### config.mk
export PLATFORM = asap7
export DESIGN_NAME = shuffle_sequencer
export DESIGN_NICKNAME = d
export VERILOG_FILES = /design/src/rtl/shuffle_sequencer.sv
export SDC_FILE = /design/constraint.sdc
export NUM_CORES = 1
export LEC_CHECK = 0
export ABC_AREA = 1
export BUFFER_PORTS_ARGS = -buffer_cell BUFx2_ASAP7_75t_R
export CAP_MARGIN = 20
export CORE_MARGIN = 1.5
export CORE_UTILIZATION = 45
export CORNER = BC
export DETAILED_ROUTE_END_ITERATION = 8
export HOLD_SLACK_MARGIN = 10.0
export SYNTH_ARGS = -nofsm -noshare
export SYNTH_HDL_FRONTEND = slang
export SYNTH_SLANG_ARGS = --single-unit
### constraint.sdc
# times in ps, capacitances in fF
create_clock -name clk -period 360 [get_ports clk]
set_input_delay 36 -clock clk [delete_from_list [all_inputs] [get_ports clk]]
set_output_delay 36 -clock clk [all_outputs]
set_load 5 [all_outputs]
### src/rtl/shuffle_sequencer.sv
`default_nettype none
// ============================================================================
// Module   : shuffle_sequencer
// Purpose  : Builds a random deal order (a permutation of 0..N_CARDS-1) for
//            the memory game. An LFSR is stepped between draws. Each draw
//            takes LFSR % N_CARDS as a candidate. A candidate that is already
//            used is replaced by linear probing to the next free index. The
//            result is stored in a table that has a registered read port.
// Ports    : clk, rst_n          - clock, asynchronous active-low reset
//            start_i             - begin a new shuffle (accepted in IDLE only)
//            seed_load_i, seed_i - load the LFSR seed (accepted in IDLE only)
//            busy_o              - shuffle in progress
//            done_o              - one-cycle pulse when the table is complete
//            table_valid_o       - table holds a complete permutation
//            rd_addr_i/rd_data_o - table read port, 1-cycle latency
// Revision : 1.0 - initial release
// ============================================================================
module shuffle_sequencer #(
    parameter int N_CARDS        = 20,
    parameter int LFSR_W         = 8,
    parameter int STEPS_PER_DRAW = 8,
    parameter int IDX_W          = $clog2(N_CARDS)
) (
    input  logic              clk,
    input  logic              rst_n,
    input  logic              start_i,
    input  logic              seed_load_i,
    input  logic [LFSR_W-1:0] seed_i,
    output logic              busy_o,
    output logic              done_o,
    output logic              table_valid_o,
    input  logic [IDX_W-1:0]  rd_addr_i,
    output logic [IDX_W-1:0]  rd_data_o
);

    localparam int STEP_W = (STEPS_PER_DRAW > 1) ? $clog2(STEPS_PER_DRAW) : 1;

    localparam logic [2:0] c_st_idle  = 3'd0;
    localparam logic [2:0] c_st_step  = 3'd1;
    localparam logic [2:0] c_st_check = 3'd2;
    localparam logic [2:0] c_st_probe = 3'd3;
    localparam logic [2:0] c_st_write = 3'd4;
    localparam logic [2:0] c_st_done  = 3'd5;

    localparam logic [IDX_W-1:0]  c_last_idx  = IDX_W'(N_CARDS - 1);
    localparam logic [STEP_W-1:0] c_step_last = STEP_W'(STEPS_PER_DRAW - 1);
    localparam logic [IDX_W:0]    c_n_cards   = (IDX_W+1)'(N_CARDS);

    logic [2:0]         r_state;
    logic [LFSR_W-1:0]  r_lfsr;
    logic [STEP_W-1:0]  r_step_cnt;
    logic [IDX_W-1:0]   r_cand;
    logic [IDX_W-1:0]   r_slot;
    logic [N_CARDS-1:0] r_used;
    logic [IDX_W-1:0]   r_table [N_CARDS];
    logic               r_valid;
    logic [IDX_W-1:0]   r_rd_data;

    logic [LFSR_W-1:0]  w_lfsr_next;
    logic [LFSR_W-1:0]  w_seed_val;
    logic [IDX_W-1:0]   w_draw;
    logic [IDX_W-1:0]   w_probe_next;

    assign w_lfsr_next  = {r_lfsr[LFSR_W-2:0],
                           r_lfsr[0] ^ r_lfsr[2] ^ r_lfsr[3] ^ r_lfsr[4]};
    // An all-zero LFSR would never leave zero, so a zero seed becomes all-ones.
    assign w_seed_val   = (seed_i == '0) ? '1 : seed_i;
    assign w_draw       = IDX_W'(r_lfsr % LFSR_W'(N_CARDS));
    assign w_probe_next = (r_cand == c_last_idx) ? '0 : r_cand + 1'b1;

    always_ff @(posedge clk or negedge rst_n) begin
        if (!rst_n) begin
            r_state    <= c_st_idle;
            r_lfsr     <= '1;
            r_step_cnt <= '0;
            r_cand     <= '0;
            r_slot     <= '0;
            r_used     <= '0;
            r_valid    <= 1'b0;
            for (int i = 0; i < N_CARDS; i++) begin
                r_table[i] <= '0;
            end
        end else begin
            case (r_state)
                c_st_idle: begin
                    // The seed and the start are accepted in the same cycle.
                    // The new shuffle then steps from the freshly loaded seed.
                    if (seed_load_i) begin
                        r_lfsr <= w_seed_val;
                    end
                    if (start_i) begin
                        r_used     <= '0;
                        r_slot     <= '0;
                        r_step_cnt <= '0;
                        r_valid    <= 1'b0;
                        r_state    <= c_st_step;
                    end
                end
                c_st_step: begin
                    r_lfsr <= w_lfsr_next;
                    if (r_step_cnt == c_step_last) begin
                        r_step_cnt <= '0;
                        r_state    <= c_st_check;
                    end else begin
                        r_step_cnt <= r_step_cnt + 1'b1;
                    end
                end
                c_st_check: begin
                    r_cand  <= w_draw;
                    r_state <= r_used[w_draw] ? c_st_probe : c_st_write;
                end
                c_st_probe: begin
                    // At least one index is free, so the probe always ends.
                    r_cand <= w_probe_next;
                    if (!r_used[w_probe_next]) begin
                        r_state <= c_st_write;
                    end
                end
                c_st_write: begin
                    r_table[r_slot] <= r_cand;
                    r_used[r_cand]  <= 1'b1;
                    if (r_slot == c_last_idx) begin
                        r_valid <= 1'b1;
                        r_state <= c_st_done;
                    end else begin
                        r_slot  <= r_slot + 1'b1;
                        r_state <= c_st_step;
                    end
                end
                c_st_done: begin
                    r_state <= c_st_idle;
                end
                default: begin
                    r_state <= c_st_idle;
                end
            endcase
        end
    end

    // The read port is free-running. During a shuffle it returns partial contents.
    always_ff @(posedge clk or negedge rst_n) begin
        if (!rst_n) begin
            r_rd_data <= '0;
        end else if ({1'b0, rd_addr_i} < c_n_cards) begin
            r_rd_data <= r_table[rd_addr_i];
        end else begin
            r_rd_data <= '0;
        end
    end

    assign busy_o        = (r_state == c_st_step)  || (r_state == c_st_check) ||
                           (r_state == c_st_probe) || (r_state == c_st_write);
    assign done_o        = (r_state == c_st_done);
    assign table_valid_o = r_valid;
    assign rd_data_o     = r_rd_data;

endmodule
`default_nettype wire

==> impl_metrics.yaml, run 1 <==
run_status:
  outcome: "finished, final reports clean"
setup_path:
  cpMaxStageDelayCell: "DFFASRHQNx1"
  max_stage_delay_ps: 68
  startpoint_type: "register"
  path_class: "reg2reg"
  critPathMostFrequentCell: "AOI21x1"
  worstPathMaxFanout: 5
  path_cells: "INVx5 > AOI21x1 > AND3x1 > AOI21x1 > INVx2 > OAI21x1 > NAND3x2 > AOI21x1 > NOR2x1 > NOR2x2 > INVx3 > OAI21x1 > AOI21x1 > OAI21x1 > AOI21x1"
  cp.arrival_ps: 364
  critical_path.endpoint_type: "register"
  required_ps: 407
synthesis:
  syn_inst: 932
  netlist_area_um2: 128
  ys_async_sr_fraction_pct: 100
  yosysSeqAreaShare_pct: 44.4
  synth_flop_cell: "DFFASRHQNx1"
  avgSynthCellArea_um2: 0.137
  yosys_register_bits: 150
  synth_warnings: 1
  yosysUniqueCellTypes: 42
timing:
  setup_slack_ps: 43.5
  finalCritPeriodShare_pct: 87.9
  max_slew.worst_pin.slew_ps: 140
  final.min_clock_period_ps: 316
  rsz0062_at_grt: "false"
  skew_ps: 5.72
  finalSetupViolCount: 0
  timing.fmax_ghz: 3.16
  maxSlewHeadroom_pct: 56.1
  maxSlewViolCount: 0
  final.setup.tns_ps: 0
  hold_violations: 0
flow_run:
  maxCapViolations: 0
route:
  drt_first_iter_violations: 150
  vias_per_cell: 6.99
  routedWlPerCell_um: 2.11
  final_antenna_net_count: 0
  drt-total-wl_um: 2640
  wl_m3_um: 1390
  firstDrtPassIters: 4
  m2_length_um: 1070
  drc_errors: 0
  vias: 8752
  dr_wl_m4_um: 142
placed_design:
  gp_congestion: 0.553
  dp_slack_ps: 47.6
  place_area_um2: 137
  dp_hpwl_um: 1780
  portBuffers: 24
  placedCellCount: 1196
grt:
  grt_use_total_pct: 8.35
  grt_remaining_overflow: 0
  grt_max_degree: 61
  grt_pass1_vias: 7911
  grt_pass1_wl_um: 4180
layout:
  drive_above_1_share_pct: 24.2
  antenna_cells: 0
  syn_to_final_growth_pct: 13.7
  fin_area_um2: 145
  multiInputGateArea_um2: 62.4
  n_fill_cell: 1524
  fin_cells: 1252
  num-nets-final: 1132
  seqCellArea_um2: 56.9
cts:
  clock-sinks: 150
  htree_num_levels: 4
  post_cts.repair.setup_buffers: 0
  cts_buffer_depth: 2
  clk_latency_ps: 66
  clockRootBuffer: "BUFx4"
  cts_buffers: 17
  clk_pin_slew_worst_paths_ps: 13
  cts.repair.resized: 0
  tritoncts: "built"
floorplanning:
  initial_core_util_pct: 45.4
  fp.dieArea_um2: 394
  core_um2: 282
  io_pins: 25
  num_rows: 62
  fp.dieW_um: 19.9
  dieHeight_um: 19.9
hold_path:
  hp-class: "in2reg"
pwr:
  p_leak_nw: 70.4
  p_per_area_nw_per_um2: 18000
  ir_drop_mv: 8.11
==> synthesized netlist by cell type, drive strengths merged (4+ instances only) <==
master     count  area, um^2
AND2          23        2.01
AND3          48        4.21
AO21         117        10.2
AO22          13        1.71
AO221          8        1.17
AO32          12        1.40
AOI21         17        1.98
BUF           50        3.99
DFFASRHQN    150        56.9
INV          101        4.58
NAND2        148        13.2
NAND3          6        1.09
NOR2          62        5.72
OA21         123        12.6
OA22           4       0.583
OAI21         20        2.33
OAI22          7        1.02
XOR2           7        1.14
==> cells in the final DEF (no fill, tap or decap), types with 17 or more instances in the layout <==
cell type	Yosys	final
AND2x2	23	23
AND3x1	47	47
AO21x1	116	116
AOI21x1	17	17
BUFx2	44	47
DFFASRHQNx1	150	150
INVx1	96	96
NAND2x1	144	144
NOR2x1	57	57
OA21x2	123	123
OAI21x1	20	20
TIEHIx1	1	150
==> path summary, 6_finish.rpt <==
path / startpoint / end / slack, ps / cells after the start
min reg2reg: table_valid_o / table_valid_o / 47 / 2
max reg2reg: r_lfsr[7] / r_state[0] / 44 / 15
max: r_lfsr[7] / r_state[0] / 44 / 15
min in group asynchronous: rst_n / r_table[86] / 15 / 3
max in group asynchronous: rst_n / r_slot[2] / 270 / 4
min: seed_load_i / r_lfsr[0] / 14 / 3
==> stage by stage <==
| stage | util, % | power, mW | hold slack [ps] |
|---|---|---|---|
| final | 51.6 | 2.62 | 13.9 |
| after global routing | 51.6 | 2.72 | 10.8 |
| after CTS | 51.6 | 2.63 | 10.0 |
| after detailed placement | 48.7 | 2.01 | 46.4 |
| after global placement | 48.7 | 2.00 | 46.6 |
| after floorplan | - | 1.89 | 10.2 |
==> worst max-delay path: cells and delay by family, from the launching register on <==
kind	cells	cell delay [ps]
AND/OR/NAND/NOR	4	76
buffers and inverters	3	37
AO/OA/AOI/OAI	8	116
flip-flops	1	68
==> cell families (layout without fill, tap and decap cells) <==
kind of cell | count (synthesis) | in the layout | share of synthesized area, %
AO/OA/AOI/OAI | 328 | 328 | 26.7
XOR/XNOR | 8 | 8 | 1.01
buffers and inverters | 151 | 198 | 6.70
flip-flops | 150 | 150 | 44.4
other | 1 | 150 | 0.0342
AND/OR/NAND/NOR | 294 | 294 | 21.1
==> repair_timing <==
action / 4_1_cts / 5_1_grt
hold buffers: 24 / 0
hold endpoints to repair: 56 / 0
endpoints found under the setup margin: 0 / 0
==> area by class of cell <==
class	instances	share of cell area, %
Tie cell	150	4.51
Timing Repair Buffer	65	3.56
Clock buffer	17	2.32
Clock inverter	15	1.96
Multi-Input combinational cell	630	42.9
Inverter	101	3.15
Tap cell	124	2.49
Sequential cell	150	39.1
==> sequential cells by signal, summed over array words and instances (netlist names) <==
| signal | flops |
|---|---|
| table_valid_o | 1 |
| r_step_cnt | 3 |
| r_lfsr | 8 |
| rd_data_o | 5 |
| r_slot | 5 |
| r_cand | 5 |
| r_state | 3 |
| r_table | 100 |
| r_used | 20 |
==> power breakdown <==
| group | switching, mW | internal [mW] |
|---|---|---|
| Clock | 0.303 | 0.297 |
| Combinational | 0.797 | 0.532 |
| Sequential | 0.135 | 0.557 |
| Total | 1.24 | 1.39 |
==> layer usage <==
layer	vias up	GRT usage (%)	part of all wire [%]
M1	3336	-	-
M2	5062	19.5	40
M3	320	17.9	53
M4	34	1.75	5.4
M5	0	1.44	1.4
M6	0	0	0
M7	-	0	0
(Power assumes the default switching activity.)
==> inputs of run 2 (changes only) <==
--- a/config.mk
+++ b/config.mk
@@ -14,4 +14,5 @@
 export DETAILED_ROUTE_END_ITERATION = 8
 export HOLD_SLACK_MARGIN = 10.0
+export REMOVE_ABC_BUFFERS = 1
 export SYNTH_ARGS = -nofsm -noshare
 export SYNTH_HDL_FRONTEND = slang
==> constraint.sdc (replaced) <==
# times in ps, capacitances in fF
create_clock -name clk -period 360 [get_ports clk]
set_input_delay 36 -clock clk [delete_from_list [all_inputs] [get_ports clk]]
set_output_delay 36 -clock clk [all_outputs]
set_load 0.5 [all_outputs]
==> run 2 against run 1 <==
Net effect: clock-buffer cell count grew 6; critical path depth grew 2; wire length shrank 0.23%; power grew 0.22%; final cell count grew 0.32%; clock power grew 4.3%; setup slack gained 1.3 ps; critical path type unchanged; largest cell class unchanged.
==> impl_metrics.yaml, run 2 (synthesis gave the netlist of run 1 again) <==
run_status:
  outcome: "finished, final reports clean"
route:
  m2_length_um: 1050
  dr_wl_m4_um: 175
  final_antenna_net_count: 0
  firstDrtPassIters: 3
  vias_per_cell: 6.96
  vias: 8739
  wl_m3_um: 1370
  routedWlPerCell_um: 2.09
  drc_errors: 0
  drt_first_iter_violations: 221
  drt-total-wl_um: 2630
floorplanning:
  initial_core_util_pct: 45.4
  num_rows: 62
  core_um2: 282
  dieHeight_um: 19.9
  fp.dieW_um: 19.9
  io_pins: 25
  fp.dieArea_um2: 394
timing:
  timing.fmax_ghz: 3.17
  skew_ps: 3.58
  max_slew.worst_pin.slew_ps: 163
  setup_slack_ps: 44.8
  maxSlewHeadroom_pct: 49.1
  maxSlewViolCount: 0
  rsz0062_at_grt: "false"
  hold_violations: 0
  final.min_clock_period_ps: 315
  final.setup.tns_ps: 0
  finalCritPeriodShare_pct: 87.6
  finalSetupViolCount: 0
grt:
  gr-max-usage-layer: "M2"
  grt_use_m3_pct: 17.7
  grt_use_total_pct: 8.34
  grt_pass1_vias: 7839
  grt_remaining_overflow: 0
  m2_usage_pct: 19.6
  m4_usage_pct: 1.90
  grt_pass1_wl_um: 4160
  grt_max_degree: 44
flow_run:
  maxCapViolations: 0
cts:
  post_cts.repair.setup_buffers: 0
  cts.repair.resized: 0
  clock-sinks: 150
  postCtsHoldBufs: 21
  htree_num_levels: 4
  clk_latency_ps: 64
  tritoncts: "built"
  cts_buffer_depth: 2
  cts_buffers: 17
  clockRootBuffer: "BUFx4"
  clk_pin_slew_worst_paths_ps: 12
hold_path:
  hp-class: "in2reg"
  hold_path_depth: 3
placed_design:
  dp_slack_ps: 49.6
  dp_hpwl_um: 1860
  gp_congestion: 0.556
  portBuffers: 24
layout:
  reg_top3: "r_table: 100 flops, r_used: 20 flops, r_lfsr: 8 flops"
  num-nets-final: 1136
  layout_common_cells: "DFFASRHQNx1, TIEHIx1, NAND2x1"
  syn_to_final_growth_pct: 13.4
  largest-register: "r_table"
  antenna_cells: 0
  drive_above_1_share_pct: 24.5
  largest_reg_flops: 100
setup_path:
  critical_path.endpoint_type: "register"
  path_class: "reg2reg"
  required_ps: 408
  startpoint_type: "register"
  ff2ff_path_depth: 17
  worstPathMaxFanout: 5
  cp.arrival_ps: 364
pwr:
  p_leak_nw: 71.3
  ir_drop_mv: 7.95
  p_per_area_nw_per_um2: 18100
-- run 2: changes by cell type in the layout (fill, tap and decap cells not counted) --
cell,delta
INVx3,+3
INVx4,+1
BUFx6f,-2
BUFx3,+8
BUFx2,-2
CKINVDCx5p33,-3
BUFx16f,+1
CKINVDCx6p67,-3
BUFx8,+1
BUFx12,+4
INVx5,-4
-- run 2: routing by layer --
layer  up-vias  share of wire, %
M3         367                52
M1        3343                 -
M5           0               1.1
M2        5003                40
M6           0                 0
M7           -                 0
M4          26               6.7
-- run 2: path summary, 6_finish.rpt --
kind / start / end / slack [ps]
worst max register to register: r_lfsr[7] / r_state[1] / 45
worst min register to register: r_table[57] / r_table[57] / 48
worst max-delay path: r_lfsr[7] / r_state[1] / 45
min in group asynchronous: rst_n / r_table[30] / 15
max in group asynchronous: rst_n / r_used[8] / 267
worst min-delay path: seed_load_i / r_lfsr[1] / 12
-- run 2: per-stage QoR --
stage | total power [mW] | hold slack (ps) | instance area, um^2 | instances | util [%]
2_1_floorplan | 1.80 | 10.2 | 130 | 1031 | -
3_3_place_gp | 2.00 | 47.0 | 138 | 1202 | 48.9
3_5_place_dp | 2.01 | 44.7 | 138 | 1203 | 49.0
4_1_cts | 2.64 | 10.4 | 145 | 1256 | 51.4
5_1_grt | 2.73 | 11.2 | 145 | 1256 | 51.4
6_report | 2.63 | 12.1 | 145 | 1256 | 51.4
-- run 2: power breakdown --
part | internal, mW | leakage [nW] | switching [mW]
logic | 0.527 | 51.0 | 0.789
registers | 0.557 | 15.4 | 0.128
clock network | 0.367 | 4.85 | 0.259
total | 1.45 | 71.3 | 1.18
-- run 2: area by class of cell --
type | count | area (um^2)
multi-input combinational | 630 | 62.4
timing repair buffer | 69 | 5.69
inverter | 101 | 4.58
clock buffer | 23 | 4.55
sequential | 150 | 56.9
fill | 1528 | 137
tap | 124 | 3.62
clock inverter | 9 | 0.744
tie | 150 | 6.56
-- run 2: critical path, cell delays in order (launching register included) --
cell	delay (ps)
DFFASRHQNx1	67
INVx5	14
NOR2x2	11
INVx1	14
AOI21x1	15
NAND2x2	15
NAND2x2	10
OAI21x1	15
NAND3x1	18
NAND3x2	16
AOI21x1	19
NOR2x1	16
NOR2x2	16
INVx3	10
OAI21x1	10
AOI21x1	9
OAI21x1	11
AOI21x1	11
==> inputs of run 3 (changes only) <==
Clock period 360 ps to 350 ps, I/O delays scaled along.
==> run 3 against run 2 <==
Net effect: setup slack lost 11 ps; core utilization shrank 0.22 points; final cell count shrank 0.16%; critical path type unchanged; largest cell class unchanged.
==> impl_metrics.yaml, run 3 (synthesis gave the netlist of run 1 again) <==
timing:
  finalSetupViolCount: 0
  maxSlewViolCount: 0
  skew_ps: 4.99
  hold_violations: 0
  setup_slack_ps: 34.3
  rsz0062_at_grt: "false"
  max_slew.worst_pin.slew_ps: 126
  final.setup.tns_ps: 0
  finalCritPeriodShare_pct: 90.2
  final.min_clock_period_ps: 316
  maxSlewHeadroom_pct: 60.7
  timing.fmax_ghz: 3.17
placed_design:
  dp_hpwl_um: 1810
  gp_congestion: 0.569
  dp_slack_ps: 37.3
  portBuffers: 24
cts:
  clockRootBuffer: "BUFx4"
  cts_buffers: 17
  cts_buffer_depth: 2
  clk_pin_slew_worst_paths_ps: 15
  tritoncts: "built"
  clock-sinks: 150
  post_cts.repair.setup_buffers: 0
  htree_num_levels: 4
  clk_latency_ps: 65
pwr:
  power.internal_mw: 1.44
  p_comb_share_pct: 51.0
  p_clk_share_pct: 22.5
  ir_drop_mv: 7.41
  p_leak_nw: 70.4
  p_sw_share_pct: 46.2
  p_per_area_nw_per_um2: 18500
  power_switching_mw: 1.23
  p_seq_share_pct: 26.5
setup_path:
  path_class: "reg2reg"
  worstPathMaxFanout: 5
  crit-reg2reg-capture: "r_state[0]"
  critical_path.endpoint_type: "register"
  cp-startpoint: "r_lfsr[7]"
  cp.arrival_ps: 364
  r2r_setup_slack_ps: 34
  reg2reg_from: "r_lfsr[7]"
  ff2ff_path_depth: 15
  startpoint_type: "register"
  required_ps: 399
  endpoint: "r_state[0]"
floorplanning:
  core_um2: 282
  dieHeight_um: 19.9
  io_pins: 25
  fp.dieW_um: 19.9
  fp.dieArea_um2: 394
  num_rows: 62
  initial_core_util_pct: 45.4
grt:
  grt_use_total_pct: 8.27
  grt_pass1_wl_um: 4150
  grt_pass1_vias: 7764
  grt_max_degree: 59
  grt_remaining_overflow: 0
route:
  drc_errors: 0
  final_antenna_net_count: 0
  drt-total-wl_um: 2630
  wl_m3_um: 1360
  vias_per_cell: 7.02
  routedWlPerCell_um: 2.10
  vias: 8806
  m2_length_um: 1080
  dr_wl_m4_um: 155
  drt_first_iter_violations: 224
  firstDrtPassIters: 4
layout:
  reg_top3: "r_table: 100 flops, r_used: 20 flops, r_lfsr: 8 flops"
  layout_common_cells: "DFFASRHQNx1, TIEHIx1, NAND2x1"
  n_fill_cell: 1560
  seqCellArea_um2: 56.9
  syn_to_final_growth_pct: 12.9
  multiInputGateArea_um2: 62.4
  largest_reg_flops: 100
  largest-register: "r_table"
  num-nets-final: 1134
  antenna_cells: 0
  drive_above_1_share_pct: 24.3
run_status:
  outcome: "finished, final reports clean"
hold_path:
  hp-class: "in2reg"
  hold_path_depth: 4
flow_run:
  maxCapViolations: 0
==> run 3: changes by cell type in the layout (fill, tap and decap cells not counted), sizes merged <==
cell,before,now
BUF,92,86
INV,110,113
CKINVDC,0,1
==> run 3: timing repair <==
item,4_1_cts,5_1_grt
resized for setup,0,0
endpoints found under the hold margin,30,0
hold buffers,24,0
==> run 3: per-layer routing <==
layer | share of wire, % | up-vias | track usage [%]
M2 | 41 | 5054 | 20.0
M5 | 1.3 | 2 | 1.63
M1 | - | 3340 | -
M3 | 52 | 380 | 17.3
M7 | 0 | - | 0
M6 | 0 | 2 | 0
M4 | 5.9 | 28 | 1.34
==> run 3: worst min-delay path by stage <==
stage	startpoint	end	slack, ps
floorplan	rst_n	r_lfsr[0]	9
global placement	rst_n	r_used[5]	45
detailed placement	rst_n	r_used[5]	44
CTS	seed_load_i	r_lfsr[2]	11
global route	seed_load_i	r_lfsr[2]	10
finish	seed_load_i	r_lfsr[2]	13
==> run 3: final cells by class <==
type                       count  share of cell area (%)
sequential                   150                    39.4
tie                          150                    4.54
inverter                     101                    3.17
multi-input combinational    630                    43.2
clock inverter                13                   0.959
tap                          124                    2.50
timing repair buffer          67                    3.66
clock buffer                  19                    2.54
==> run 3: stage by stage <==
stage               utilization [%]  area [um^2]  hold slack, ps  total power [mW]  cells
floorplan                         -          130            9.21              1.85   1031
global placement               48.8          138            44.8              2.05   1198
detailed placement             48.8          138            44.5              2.06   1198
CTS                            51.2          144            10.7              2.68   1254
global route                   51.2          144            10.1              2.76   1254
finish                         51.2          144            12.6              2.67   1254
==> run 3: power by group through the flow <==
stage | Sequential, mW | Clock, mW | Combinational, mW
after global routing | 0.714 | 0.626 | 1.42
after floorplan | 0.710 | 0 | 1.14
final | 0.706 | 0.600 | 1.36
after global placement | 0.717 | 0 | 1.34
after CTS | 0.707 | 0.606 | 1.36
after detailed placement | 0.717 | 0 | 1.34
==> run 3: critical path: stages, from the launching register on <==
cell and delay, ps:
DFFASRHQNx1 68, INVx5 11, AOI21x1 22, AND3x1 26, AOI21x1 16, INVx2 17
OAI21x1 15, NAND3x2 21, AOI21x1 19, NOR2x1 16, NOR2x2 16, INVx3 10
OAI21x1 10, AOI21x1 10, OAI21x1 11, AOI21x1 11
